**src/rtl/uart_pkg.sv**
```systemverilog
// -----------------------------------------------------------------------------
// uart_pkg
// Shared UART definitions used by the transmitter and its receiver partner.
//   uart_state_t   : frame sequencer states (IDLE, START, DATA, PARITY, STOP)
//   cycles_per_bit : clk cycles per serial bit, from clk and line rate, using
//                    integer nanosecond division so both ends agree exactly.
// -----------------------------------------------------------------------------
package uart_pkg;

    typedef enum logic [2:0] {
        IDLE   = 3'd0,
        START  = 3'd1,
        DATA   = 3'd2,
        PARITY = 3'd3,
        STOP   = 3'd4
    } uart_state_t;

    // Bit period and clk period are each truncated to whole nanoseconds
    // before dividing, which is what the receiver side assumes as well.
    function automatic int cycles_per_bit(input int clk_hz, input int bit_rate);
        return (1_000_000_000 / bit_rate) / (1_000_000_000 / clk_hz);
    endfunction

endpackage

```
**src/rtl/uart_baud_tick.sv**
```systemverilog
// -----------------------------------------------------------------------------
// uart_baud_tick
// Bit-period timer for the UART transmitter. Counts 0..CYCLES_PER_BIT-1 while
// a frame is in progress and pulses tick on the last cycle of every bit.
// Held at 0 whenever the transmitter is idle, so each frame starts its first
// bit with a full period.
// Ports:
//   clk    in  system clock
//   reset  in  synchronous reset, active-high
//   busy   in  frame in progress; low clears the counter
//   tick   out high on the final cycle of the current bit
// -----------------------------------------------------------------------------
module uart_baud_tick #(
    parameter int CYCLES_PER_BIT = 10,
    parameter int STOP_BITS      = 1
) (
    input  logic clk,
    input  logic reset,
    input  logic busy,
    output logic tick
);

    localparam int              CW   = $clog2(CYCLES_PER_BIT * STOP_BITS) + 1;
    localparam logic [CW-1:0]   LAST = CW'(CYCLES_PER_BIT - 1);

    logic [CW-1:0] cycle_counter;

    // NOTE: sequential state uses non-blocking assignments so every register
    // samples the pre-edge values regardless of statement order.
    always_ff @(posedge clk) begin
        if (reset || !busy) begin
            cycle_counter <= '0;
        end else if (cycle_counter == LAST) begin
            cycle_counter <= '0;
        end else begin
            cycle_counter <= cycle_counter + 1'b1;
        end
    end

    assign tick = busy && (cycle_counter == LAST);

endmodule

```
**src/rtl/uart_tx.sv**
```systemverilog
// -----------------------------------------------------------------------------
// uart_tx
// UART transmitter. Accepts one PAYLOAD_BITS word over a valid/ready handshake
// and serialises it as: start (0), data LSB first, optional even parity,
// STOP_BITS stop bits (1). Every bit lasts CYCLES_PER_BIT clocks.
// Build option:
//   UART_TX_PARITY_EN  defined   -> PARITY state after DATA sends ^data
//                      undefined -> DATA goes straight to STOP
// Ports:
//   clk            in   system clock
//   reset          in   synchronous reset, active-high (aborts any frame)
//   uart_tx_en     in   allows new frames to be accepted
//   uart_tx_valid  in   uart_tx_data is valid
//   uart_tx_ready  out  a word can be accepted this cycle
//   uart_tx_data   in   word to send
//   uart_tx_busy   out  frame in progress
//   uart_txd       out  registered serial line, idle high
// -----------------------------------------------------------------------------
module uart_tx
    import uart_pkg::*;
#(
    parameter int BIT_RATE     = 9600,
    parameter int CLK_HZ       = 50_000_000,
    parameter int PAYLOAD_BITS = 8,
    parameter int STOP_BITS    = 1
) (
    input  logic                    clk,
    input  logic                    reset,
    input  logic                    uart_tx_en,
    input  logic                    uart_tx_valid,
    output logic                    uart_tx_ready,
    input  logic [PAYLOAD_BITS-1:0] uart_tx_data,
    output logic                    uart_tx_busy,
    output logic                    uart_txd
);

    localparam int CYCLES_PER_BIT = cycles_per_bit(CLK_HZ, BIT_RATE);

    // bit_counter indexes data bits and, in STOP, counts stop bits.
    localparam int             BCW       = $clog2(PAYLOAD_BITS) + 1;
    localparam logic [BCW-1:0] LAST_BIT  = BCW'(PAYLOAD_BITS - 1);
    localparam logic [BCW-1:0] LAST_STOP = BCW'(STOP_BITS - 1);

    uart_state_t             state, next_state;
    logic [PAYLOAD_BITS-1:0] shift_reg, shift_next;
    logic [BCW-1:0]          bit_counter, bit_counter_next;
    logic                    txd_next;
    logic                    accept;
    logic                    tick;

`ifdef UART_TX_PARITY_EN
    logic parity_bit;
`endif

    assign uart_tx_ready = (state == IDLE) && uart_tx_en && !reset;
    assign accept        = uart_tx_valid && uart_tx_ready;
    assign uart_tx_busy  = (state != IDLE);

    uart_baud_tick #(
        .CYCLES_PER_BIT (CYCLES_PER_BIT),
        .STOP_BITS      (STOP_BITS)
    ) u_baud_tick (
        .clk   (clk),
        .reset (reset),
        .busy  (uart_tx_busy),
        .tick  (tick)
    );

    // txd_next is the value the line takes after the coming edge, so the
    // registered output changes exactly at each bit boundary.
    always_comb begin
        // NOTE: every output of this block gets a default first; a path that
        // leaves one unassigned would infer a latch.
        next_state       = state;
        shift_next       = shift_reg;
        bit_counter_next = bit_counter;
        txd_next         = uart_txd;

        case (state)
            IDLE: begin
                txd_next = 1'b1;
                if (accept) begin
                    next_state       = START;
                    shift_next       = uart_tx_data;
                    bit_counter_next = '0;
                    txd_next         = 1'b0;
                end
            end

            START: begin
                if (tick) begin
                    next_state = DATA;
                    txd_next   = shift_reg[0];
                end
            end

            DATA: begin
                if (tick) begin
                    if (bit_counter == LAST_BIT) begin
                        bit_counter_next = '0;
`ifdef UART_TX_PARITY_EN
                        next_state = PARITY;
                        txd_next   = parity_bit;
`else
                        next_state = STOP;
                        txd_next   = 1'b1;
`endif
                    end else begin
                        shift_next       = shift_reg >> 1;
                        txd_next         = shift_next[0];
                        bit_counter_next = bit_counter + 1'b1;
                    end
                end
            end

`ifdef UART_TX_PARITY_EN
            PARITY: begin
                if (tick) begin
                    next_state = STOP;
                    txd_next   = 1'b1;
                end
            end
`endif

            STOP: begin
                txd_next = 1'b1;
                if (tick) begin
                    if (bit_counter == LAST_STOP) begin
                        next_state       = IDLE;
                        bit_counter_next = '0;
                    end else begin
                        bit_counter_next = bit_counter + 1'b1;
                    end
                end
            end

            default: begin
                next_state = IDLE;
                txd_next   = 1'b1;
            end
        endcase
    end

    always_ff @(posedge clk) begin
        if (reset) begin
            state       <= IDLE;
            // NOTE: the shift register is cleared only for deterministic idle
            // contents; it is reloaded on every accept and needs no reset.
            shift_reg   <= '0;
            bit_counter <= '0;
            uart_txd    <= 1'b1;
        end else begin
            state       <= next_state;
            shift_reg   <= shift_next;
            bit_counter <= bit_counter_next;
            uart_txd    <= txd_next;
        end
    end

`ifdef UART_TX_PARITY_EN
    // Even parity of the word as accepted; later data changes are ignored.
    always_ff @(posedge clk) begin
        if (reset) begin
            parity_bit <= 1'b0;
        end else if (accept) begin
            parity_bit <= ^uart_tx_data;
        end
    end
`endif

endmodule
```
**config.mk**
```make
export PLATFORM = asap7
export DESIGN_NAME = uart_tx
export DESIGN_NICKNAME = d
export VERILOG_FILES = /design/src/rtl/uart_pkg.sv /design/src/rtl/uart_baud_tick.sv /design/src/rtl/uart_tx.sv
export SDC_FILE = /design/constraint.sdc
export NUM_CORES = 1
export LEC_CHECK = 0
export BUFFER_PORTS_ARGS = -buffer_cell BUFx2_ASAP7_75t_R
export CAP_MARGIN = 20
export CELL_PAD_IN_SITES_DETAIL_PLACEMENT = 0
export CELL_PAD_IN_SITES_GLOBAL_PLACEMENT = 1
export CORE_MARGIN = 0.75
export CORE_UTILIZATION = 29
export CORNER = BC
export DETAILED_ROUTE_END_ITERATION = 10
export MAX_ROUTING_LAYER = M5
export PLACE_DENSITY_LB_ADDON = 0.1
export SLEW_MARGIN = 30
export SYNTH_ARGS = -nofsm -noshare
export SYNTH_HDL_FRONTEND = slang
export SYNTH_SLANG_ARGS = --single-unit
```
**constraint.sdc**
```tcl
# times in ps, capacitances in fF
create_clock -name clk -period 350 [get_ports clk]
set_input_delay 52.5 -clock clk [delete_from_list [all_inputs] [get_ports clk]]
set_output_delay 52.5 -clock clk [all_outputs]
set_load 3 [all_outputs]
```
## After elaboration in Yosys (flattened, before gate mapping)

Cells that the tools add are included.

- Register bits after elaboration: 30
- Logic and storage cells: 58
- Output and inout port bits: 3
- Bits of input ports: 12

- Equal/unequal tests: 12
- Reductions and logical operators: 17
- Mux-type cells: 22
- $add $sub $neg: 2

Operator list:

| kind | count |
|---|---|
| $mux 8 | 3 |
| $mux 4 | 5 |
| $mux 3 | 6 |
| $pmux 8 s2 | 1 |
| $add 14x1->14 const B | 1 |
| $eq 14x13->1 const B | 1 |
| $ne 2x2->1 const B | 7 |
| $pmux 3 s4 | 1 |
| $pmux 4 s3 | 1 |
| $reduce_and 4->1 | 2 |
| $reduce_and 6->1 | 1 |
| $reduce_bool 3->1 | 2 |
| $add 4x1->4 const B | 1 |
| $eq 4x3->1 const B | 1 |
| $logic_and 1x1->1 | 4 |
| $logic_not 4->1 | 1 |
| $mux 1 | 4 |
| $eq 3x1->1 const B | 1 |
| $eq 3x2->1 const B | 1 |
| $eq 3x3->1 const B | 1 |
| $logic_not 3->1 | 1 |
| $pmux 1 s3 | 1 |
| $logic_not 1->1 | 2 |
| $reduce_and 2->1 | 1 |
| 3 further kinds | 3 |

## Longest topological paths before layout

Gate-level depths: netlist (run 1).

- Word-level depth: 6
- Depth in mapped cells: 10
- Depth with buffers taken out: 6

## Hierarchy

Synthesis (run 1) repeated with hierarchy kept, for this count alone.

- Cell total of the unflattened synthesis: 191
- Area total of the unflattened synthesis: 24.509 um^2

Modules (own cells, without submodules):

| module | seq. area each (um^2) | instances | area an instance (um^2) | cells each |
|---|---|---|---|---|
| uart_tx | 4.666 | 1 | 15.119 | 123 |
| uart_baud_tick | 4.082 | 1 | 9.390 | 68 |

## Least setup slack after synthesis (run 1)

Ideal clock, no wire load.

- Path type: register to register
- Start: reg u_baud_tick.cycle_counter[3]
- End: reg u_baud_tick.cycle_counter[13]
- Period minus slack after synthesis: 228.6 ps
- Data arrival time: 213.7 ps
- Setup time: 14.9 ps
- Buffers on the path: 0
- Required time: 335.1 ps
- Setup slack: 121.4 ps
- Stages on the path, launching flop included: 7
- Cell sequence: DFFHQNx1 OR5x1 OR5x1 OR3x2 OR3x1 XNOR2x1 AND2x4

- Word-level cells in the longest chain between the ends: 2
- Elaborated cells between the ends (all ways): 3
- Classes of those cells: 1 x add/sub; 1 x eq/ne; 1 x reduce/logical

RTL lines:

| element | line | text |
|---|---|---|
| start, declared | uart_baud_tick.sv:26 | `logic [CW-1:0] cycle_counter;` |
| start signal, assigned | uart_baud_tick.sv:36 | `cycle_counter <= cycle_counter + 1'b1;` |
| branches (longest 2 deep; another with $add 14x1->14) | - |  |

Parallel ways; which one is timed is not known.
A chain may end at the register's enable or synchronous reset.

## Worst setup path in the final report (run 1)

- Start: reg state[0]
- End: reg shift_reg[3]

- Word-level cells in the longest chain between the ends: 6
- Elaborated cells between the ends (all ways): 13
- Classes of those cells: 4 x eq/ne; 1 x mux; 8 x reduce/logical

RTL lines:

| element | line | text |
|---|---|---|
| start, declared | uart_tx.sv:44 | `uart_state_t state, next_state;` |
| start signal, assigned | uart_tx.sv:153 | `state <= next_state;` |
| $logic_not 3->1 | uart_tx.sv:55, uart_tx.sv:79 |  |
| $logic_and 1x1->1 (2 in a row) | uart_tx.sv:55 | `assign uart_tx_ready = (state == IDLE) && uart_tx_en && !reset;` |
| $logic_and 1x1->1 | uart_tx.sv:56 | `assign accept = uart_tx_valid && uart_tx_ready;` |
| $ne 2x2->1 (no source line) | - |  |
| $reduce_and 4->1 (no source line) | - |  |
| end signal, assigned | uart_tx.sv:154 | `shift_reg <= shift_next;` |
| end, declared | uart_tx.sv:45 | `logic [PAYLOAD_BITS-1:0] shift_reg, shift_next;` |

Parallel ways exist; a longest one is shown, timed or not.

==> results by group, run 1 <==
Outcome
  • Status: completed

STA
  • Final max-slew violation count: 0
  • Post-route worst setup slack: 96.8 ps
  • Maximum operating frequency: 3950 MHz
  • Hold_ws: 35.6 ps
  • Clock Skew: 2.99 ps
  • Share of the cycle needed by the critical path after routing: 72.4%
  • Hold Fails Final Rpt: 0
  • Worst slew margin: 70.6%
  • Least-Margin Pin Slew: 93.9 ps
  • Setup repair after global routing missed its margin: no
  • Total negative slack: 0 ps
  • Number of setup violations in the final report: 0
  • Final min period: 253 ps

Route
  • Wire length on M4: 34 microns
  • Residual DRC count: 0
  • Post-route M2 wirelength: 199 microns
  • Overall via count from detail_route: 1667
  • 1st-iter DRT viols: 64
  • Routed wire length on M3: 190 microns
  • Routed length per instance: 1.59 microns
  • Post-detailed-route count of antenna-violating nets: 0
  • Wire length after detailed routing: 432 microns
  • Average via count per standard cell: 6.15
  • Router iterations before antenna repair: 4

Setup path
  • Element type at the critical path end: flop
  • Data required time at the worst endpoint: 380 ps
  • Data arrival time of the worst path: 283 ps
  • Critical path start-end classification: flop to flop
  • Startpoint of the most critical register-to-register path: state[0]
  • Worst Setup Start Kind: flop
  • CP startpoint: state[0]
  • Max Fanout on Critical Path: 19

Synth
  • Largest family of logic cells by synthesized area: simple AND/OR/NAND/NOR gates
  • Synthesized area: 24.2 sq um
  • Top FF cell, synth: DFFHQNx1
  • Total of flip-flops plus latches after synthesis: 30
  • Count of cell types in the netlist: 30
  • Synthesized area per cell: 0.125 sq um
  • Post-synth ARST share: 0%
  • Synth top area cells: DFFHQNx1 36%, NAND2x1 6.9%, NOR2x1 5.8%
  • Fraction of the mapped netlist area in compound gates: 15.6%
  • Simple-Gate Fraction of Synth Area: 37.7%
  • Number of nets produced by synthesis: 206
  • Count of synthesis-stage warnings from yosys: 1
  • Share of Yosys cell area claimed by the top area cell type: 36.1%
  • Post-synth top area cell: DFFHQNx1
  • Post-synthesis instance total: 194
  • Post-synthesis sequential area ratio: 36.1%
  • Xor/xnor share of the synthesized area: 3.37%
  • Arithmetic-cell share of the synthesized area counting full adders, half adders and majority gates: 0%

Floorplanning
  • Core Region: 81.3 sq um
  • Die Y-Extent: 10.6 microns
  • IO Count: 15
  • Die area: 113 sq um
  • Starting Density: 29.8%
  • Die X: 10.6 microns
  • Number of placement rows: 33

Clocking
  • Buffer cell driving the clock tree root: BUFx2
  • Clock slew seen by the registers of the worst setup and hold paths: 22 ps
  • Setup bufs post-CTS: 0
  • CTS sink count: 30
  • Number of buffers added by the clock tree synthesis step: 5
  • CTS-repair resized insts: 0
  • TritonCTS clock tree: built
  • Max Buffers Root-to-Sink: 2
  • H-tree depth reported by CTS: 2
  • Total of hold buffers inserted after clock tree synthesis: 0
  • Clock latency of the later-clocked register in the worst-skew pair: 37 ps

Finish
  • Area of combinational cells with multiple inputs: 13.7 sq um
  • Share of post-route cells with drive strength above 1: 26.3%
  • Net total in the final layout: 217
  • Most common cell after layout, fill and taps aside: DFFHQNx1
  • Max FFs per register: 14
  • Area of all sequential standard cells: 8.75 sq um
  • Commonest non-fill, non-tap cells in the layout: 30 x DFFHQNx1, 19 x INVx1, 19 x NAND2x1, 19 x BUFx2, 16 x NOR2x1
  • Number of filler instances in the final layout: 401
  • Ant diodes: 0
  • Final non-filler cell area: 27.2 sq um
  • Signed area change from the synthesized netlist to the final layout: 12.2%

Placement
  • # port buffers: 14
  • Cell area after placement: 26.3 sq um
  • Half-perimeter wire length after detailed placement: 317 microns
  • Routability congestion estimate: 0.538
  • Setup slack after placement: 81.6 ps

GRT
  • Maximum number of pins on one net before global-route repair: 20
  • Via count of the first global-routing pass: 1581
  • Global-route wire length before repair: 721 microns
  • Gr ovfl total: 0
  • Global-route usage over all layers: 6.52%

Power and ir drop
  • Ratio of total power to cell area: 18600 nW/um^2
  • Peak supply drop: 3110 uV
  • Reported leakage power: 16.1 nW

Flow run
  • Max Cap Violations: 0

Min path
  • Startpoint of the most critical hold path: reset
  • Class of the worst hold path: input port to flop
stage by stage:
step,power [W],cells,util [%]
2_1_floorplan,0.000399,194,-
3_3_place_gp,0.000407,264,32.4
3_5_place_dp,0.000408,264,32.4
4_1_cts,0.000508,271,33.4
5_1_grt,0.000526,271,33.4
6_report,0.000506,271,33.4
cells by family (layout without fill, tap and decap cells):
group | Yosys count | after routing
AO/OA/AOI/OAI | 33 | 33
XOR/XNOR | 5 | 5
buffers and inverters | 30 | 41
flip-flops | 30 | 30
AND/OR/NAND/NOR | 96 | 96
worst paths after layout:
kind,cells past startpoint,slack [ps],to
hold / removal,2,36,bit_counter[3]
setup reg to reg,7,97,shift_reg[3]
hold reg to reg,1,47,bit_counter[3]
setup / recovery,7,97,shift_reg[3]
worst max-delay path, cell delays in order (launching register included):
cell      delay, ps
DFFHQNx1         61
INVx1            17
OR3x1            23
BUFx3            25
OR2x2            22
AO221x1          53
NAND2x1          18
OA211x2          22
where the power goes:
part	total [W]	switching (W)	internal, W
sequential	0.000208	0.0000308	0.000177
clock	0.000103	0.0000453	0.0000576
combinational	0.000195	0.000104	0.0000905
cell usage after synthesis (7+ instances only):
cell      instances
OA211x2           7
DFFHQNx1         30
INVx1            19
AND2x2            8
AND3x1           15
NAND2x1          19
BUFx3             7
NOR2x1           16
AO21x1           14
cell type report:
cell class | count | share of cell area, %
inverter | 19 | 3.06
clock buffer | 7 | 3.06
sequential | 30 | 32.2
timing repair buffer | 15 | 4.08
multi-input combinational | 134 | 50.5
tap | 66 | 7.09
layer usage:
metal	up-vias	global-route usage, %	share of wire (%)
M7	-	-	0
M6	0	-	0
M5	0	1.39	1.6
M4	6	1.91	7.9
M3	71	8.77	44
M2	898	12.5	46
M1	692	-	-
(Power assumes the default switching activity.)
==> run 2: changes to the inputs <==
Settings changed: ABC_AREA set to 1.
Clock period 350 ps to 260 ps, I/O delays scaled along.
==> run 2 against run 1 <==
Global-route usage down 0.49 points. Clock skew up 0.70 ps. Routed wire length up 5.6%. Worst hold slack worse by 19 ps. Sequential share of layout area down 5.8 points. Critical path type unchanged. Largest power group is now combinational cells.
==> results by group, run 2 <==
STA
  • Clock Skew: 3.70 ps (+0.705 ps)
  • Final min period: 216 ps (-37.7 ps)
  • Hold Fails Final Rpt: 0 (unchanged)
  • Share of the cycle needed by the critical path after routing: 82.9% (+11 points)
  • Setup repair after global routing missed its margin: no
  • Number of setup violations in the final report: 0 (unchanged)
  • Worst slew margin: 80.9% (+10 points)
  • Maximum operating frequency: 4640 MHz (+17%)
  • Least-Margin Pin Slew: 61.2 ps (-32.7 ps)
  • Total negative slack: 0 ps (unchanged)
  • Final max-slew violation count: 0 (unchanged)

Outcome
  • Status: completed

Min path
  • Hold Crit Endpoint: bit_counter[3]
  • Class of the worst hold path: input port to flop
  • Startpoint of the most critical hold path: reset
  • Hold Path Stages: 2 (unchanged)

Setup path
  • Element type at the critical path end: flop
  • Data required time at the worst endpoint: 291 ps (-89 ps)
  • Worst Setup Start Kind: flop
  • Data arrival time of the worst path: 246 ps (-37 ps)
  • Critical path start-end classification: flop to flop
  • Number of cells on the worst reg-to-reg path: 8 (+1)
  • Startpoint of the most critical register-to-register path: state[2]
  • Flop-to-flop setup slack: 44 ps (-52 ps)
  • Endpoint of the worst register-to-register path: shift_reg[2]
  • Max Fanout on Critical Path: 16 (-3)

Route
  • Average via count per standard cell: 5.26 (-14%)
  • Routed length per instance: 1.35 microns (-16%)
  • Router iterations before antenna repair: 4 (unchanged)
  • 1st-iter DRT viols: 31 (-52%)
  • Wire length after detailed routing: 456 microns (+5.6%)
  • Overall via count from detail_route: 1784 (+7.0%)
  • Post-detailed-route count of antenna-violating nets: 0 (unchanged)
  • Residual DRC count: 0 (unchanged)

Synth
  • Xor/xnor share of the synthesized area: 2.18% (-1.2 points)
  • Number of nets produced by synthesis: 257 (+25%)
  • Synthesized area per cell: 0.120 sq um (-3.7%)
  • Largest family of logic cells by synthesized area: simple AND/OR/NAND/NOR gates
  • Share of Yosys cell area claimed by the top area cell type: 29.7% (-6.4 points)
  • Cell with the most instances after synthesis: NAND2x1
  • Post-synthesis instance total: 245 (+26%)
  • Count of cell types in the netlist: 28 (-6.7%)
  • Synth top area cells: DFFHQNx1 30%, NAND2x1 9.8%, OAI21x1 9.1%
  • Post-synth top area cell: DFFHQNx1
  • Post-synthesis sequential area ratio: 29.7% (-6.4 points)
  • Simple-Gate Fraction of Synth Area: 42.2% (+4.5 points)
  • Most common library cells after synthesis: 33 x NAND2x1, 30 x DFFHQNx1, 30 x INVx1
  • Total of flip-flops plus latches after synthesis: 30 (unchanged)
  • Arithmetic-cell share of the synthesized area counting full adders, half adders and majority gates: 0% (unchanged)
  • Count of synthesis-stage warnings from yosys: 1 (unchanged)
  • Top FF cell, synth: DFFHQNx1
  • Synthesized area: 29.4 sq um (+22%)
  • Fraction of the mapped netlist area in compound gates: 18.0% (+2.4 points)
  • Post-synth ARST share: 0% (unchanged)

Clocking
  • Clock latency of the later-clocked register in the worst-skew pair: 38 ps (+2 ps)
  • Total of hold buffers inserted after clock tree synthesis: 0 (unchanged)
  • Clock slew seen by the registers of the worst setup and hold paths: 23 ps (about the same)
  • Setup bufs post-CTS: 0 (unchanged)
  • Buffer cell driving the clock tree root: BUFx2
  • TritonCTS clock tree: built
  • H-tree depth reported by CTS: 2 (unchanged)
  • CTS-repair resized insts: 0 (unchanged)
  • Max Buffers Root-to-Sink: 2 (unchanged)
  • Number of buffers added by the clock tree synthesis step: 5 (unchanged)
  • CTS sink count: 30 (unchanged)

Power and ir drop
  • Ratio of total power to cell area: 26000 nW/um^2 (+40%)
  • Reported leakage power: 19.7 nW (+23%)
  • Peak supply drop: 5200 uV (+67%)

GRT
  • Maximum number of pins on one net before global-route repair: 18 (-10%)
  • Global-route wire length before repair: 804 microns (+12%)
  • Global-route usage over all layers: 6.03% (-0.49 points)
  • Gr ovfl total: 0 (unchanged)
  • Via count of the first global-routing pass: 1871 (+18%)

Placement
  • # port buffers: 14 (unchanged)
  • Half-perimeter wire length after detailed placement: 366 microns (+15%)
  • Routability congestion estimate: 0.596 (+11%)
  • Total placed cells including tap cells: 331 (+25%)

Finish
  • Most common cell after layout, fill and taps aside: NAND2x1
  • Net total in the final layout: 276 (+27%)
  • Ant diodes: 0 (unchanged)
  • Signed area change from the synthesized netlist to the final layout: 12.6%
  • Commonest non-fill, non-tap cells in the layout: 33 x NAND2x1, 30 x INVx1, 30 x DFFHQNx1
  • Max FFs per register: 14 (unchanged)
  • Filler-free cell count of the finished design: 339 (+25%)
  • Share of post-route cells with drive strength above 1: 28.7% (+2.3 points)
  • Number of filler instances in the final layout: 508 (+27%)

Floorplanning
  • Starting Density: 29.3% (-0.43 points)
  • Die X: 11.6 microns (+8.8%)
  • IO Count: 15 (unchanged)
  • Die area: 134 sq um (+18%)
  • Core Region: 100 sq um (+23%)
  • Die Y-Extent: 11.6 microns (+8.8%)
  • Number of placement rows: 37 (+12%)

Flow run
  • Max Cap Violations: 0 (unchanged)
## run 2: changes by cell type after synthesis, moves of 7 or more
| cell | delta |
|---|---|
| NOR2x1 | +13 |
| NOR2x2 | +13 |
| AOI21x1 | +12 |
| OA211x2 | -7 |
| AND2x2 | +12 |
| NAND2x1 | +14 |
| INVx1 | +11 |
| OAI21x1 | +17 |
## run 2: where the power goes
part / switching, W / internal [W]
clock: 0.0000665 / 0.0000797
sequential: 0.0000332 / 0.000243
combinational: 0.000263 / 0.000177
total: 0.000363 / 0.000499
## run 2: worst max path at each step
stage	startpoint	to	slack (ps)
after floorplan	state[2]	shift_reg[5]	57
after global placement	state[2]	shift_reg[2]	44
after detailed placement	state[2]	shift_reg[3]	42
after CTS	state[2]	shift_reg[2]	44
after global routing	state[2]	shift_reg[3]	32
final	state[2]	shift_reg[2]	44
## run 2: final cells by class
class	instances	area, sq um	share of cell area, %
Clock buffer	7	0.831	2.51
Clock inverter	1	0.0729	0.220
Inverter	35	1.62	4.88
Multi-Input combinational cell	174	18.4	55.4
Sequential cell	30	8.75	26.4
Tap cell	74	2.16	6.51
Timing Repair Buffer	18	1.37	4.13
## run 2: cell families after synthesis
logic type | count (synthesis)
simple gates | 123
compound gates | 47
buf+inv | 41
flops | 30
xor+xnor | 4
## run 2: worst max-delay path: stages (launching register included)
cell and delay, ps:
DFFHQNx1 54, NAND2x2 26, NOR2x2 19, NAND2x2 23, INVx3 7, AOI21x1 15, NAND2x2 26, AND2x2 27
NOR2x2 7
## run 2: metal layers
metal / GRT usage, % / routed length [microns]
M2: 9.79 / 193
M3: 9.57 / 232
M5: 1.79 / 17
M7: - / 0
M4: 1.37 / 12
M6: - / 0
## run 2: per-stage QoR
stage	hold slack [ps]	area (sq um)	worst slack (ps)	power [W]	util, %
final	16.2	33.2	44.5	0.000862	33.0
after global routing	15.8	33.2	31.6	0.000896	33.0
after CTS	15.6	33.2	44.0	0.000872	33.0
after detailed placement	44.7	32.3	41.5	0.000728	32.1
after global placement	44.5	32.3	43.8	0.000730	32.1
after floorplan	42.4	29.4	56.5	0.000707	-
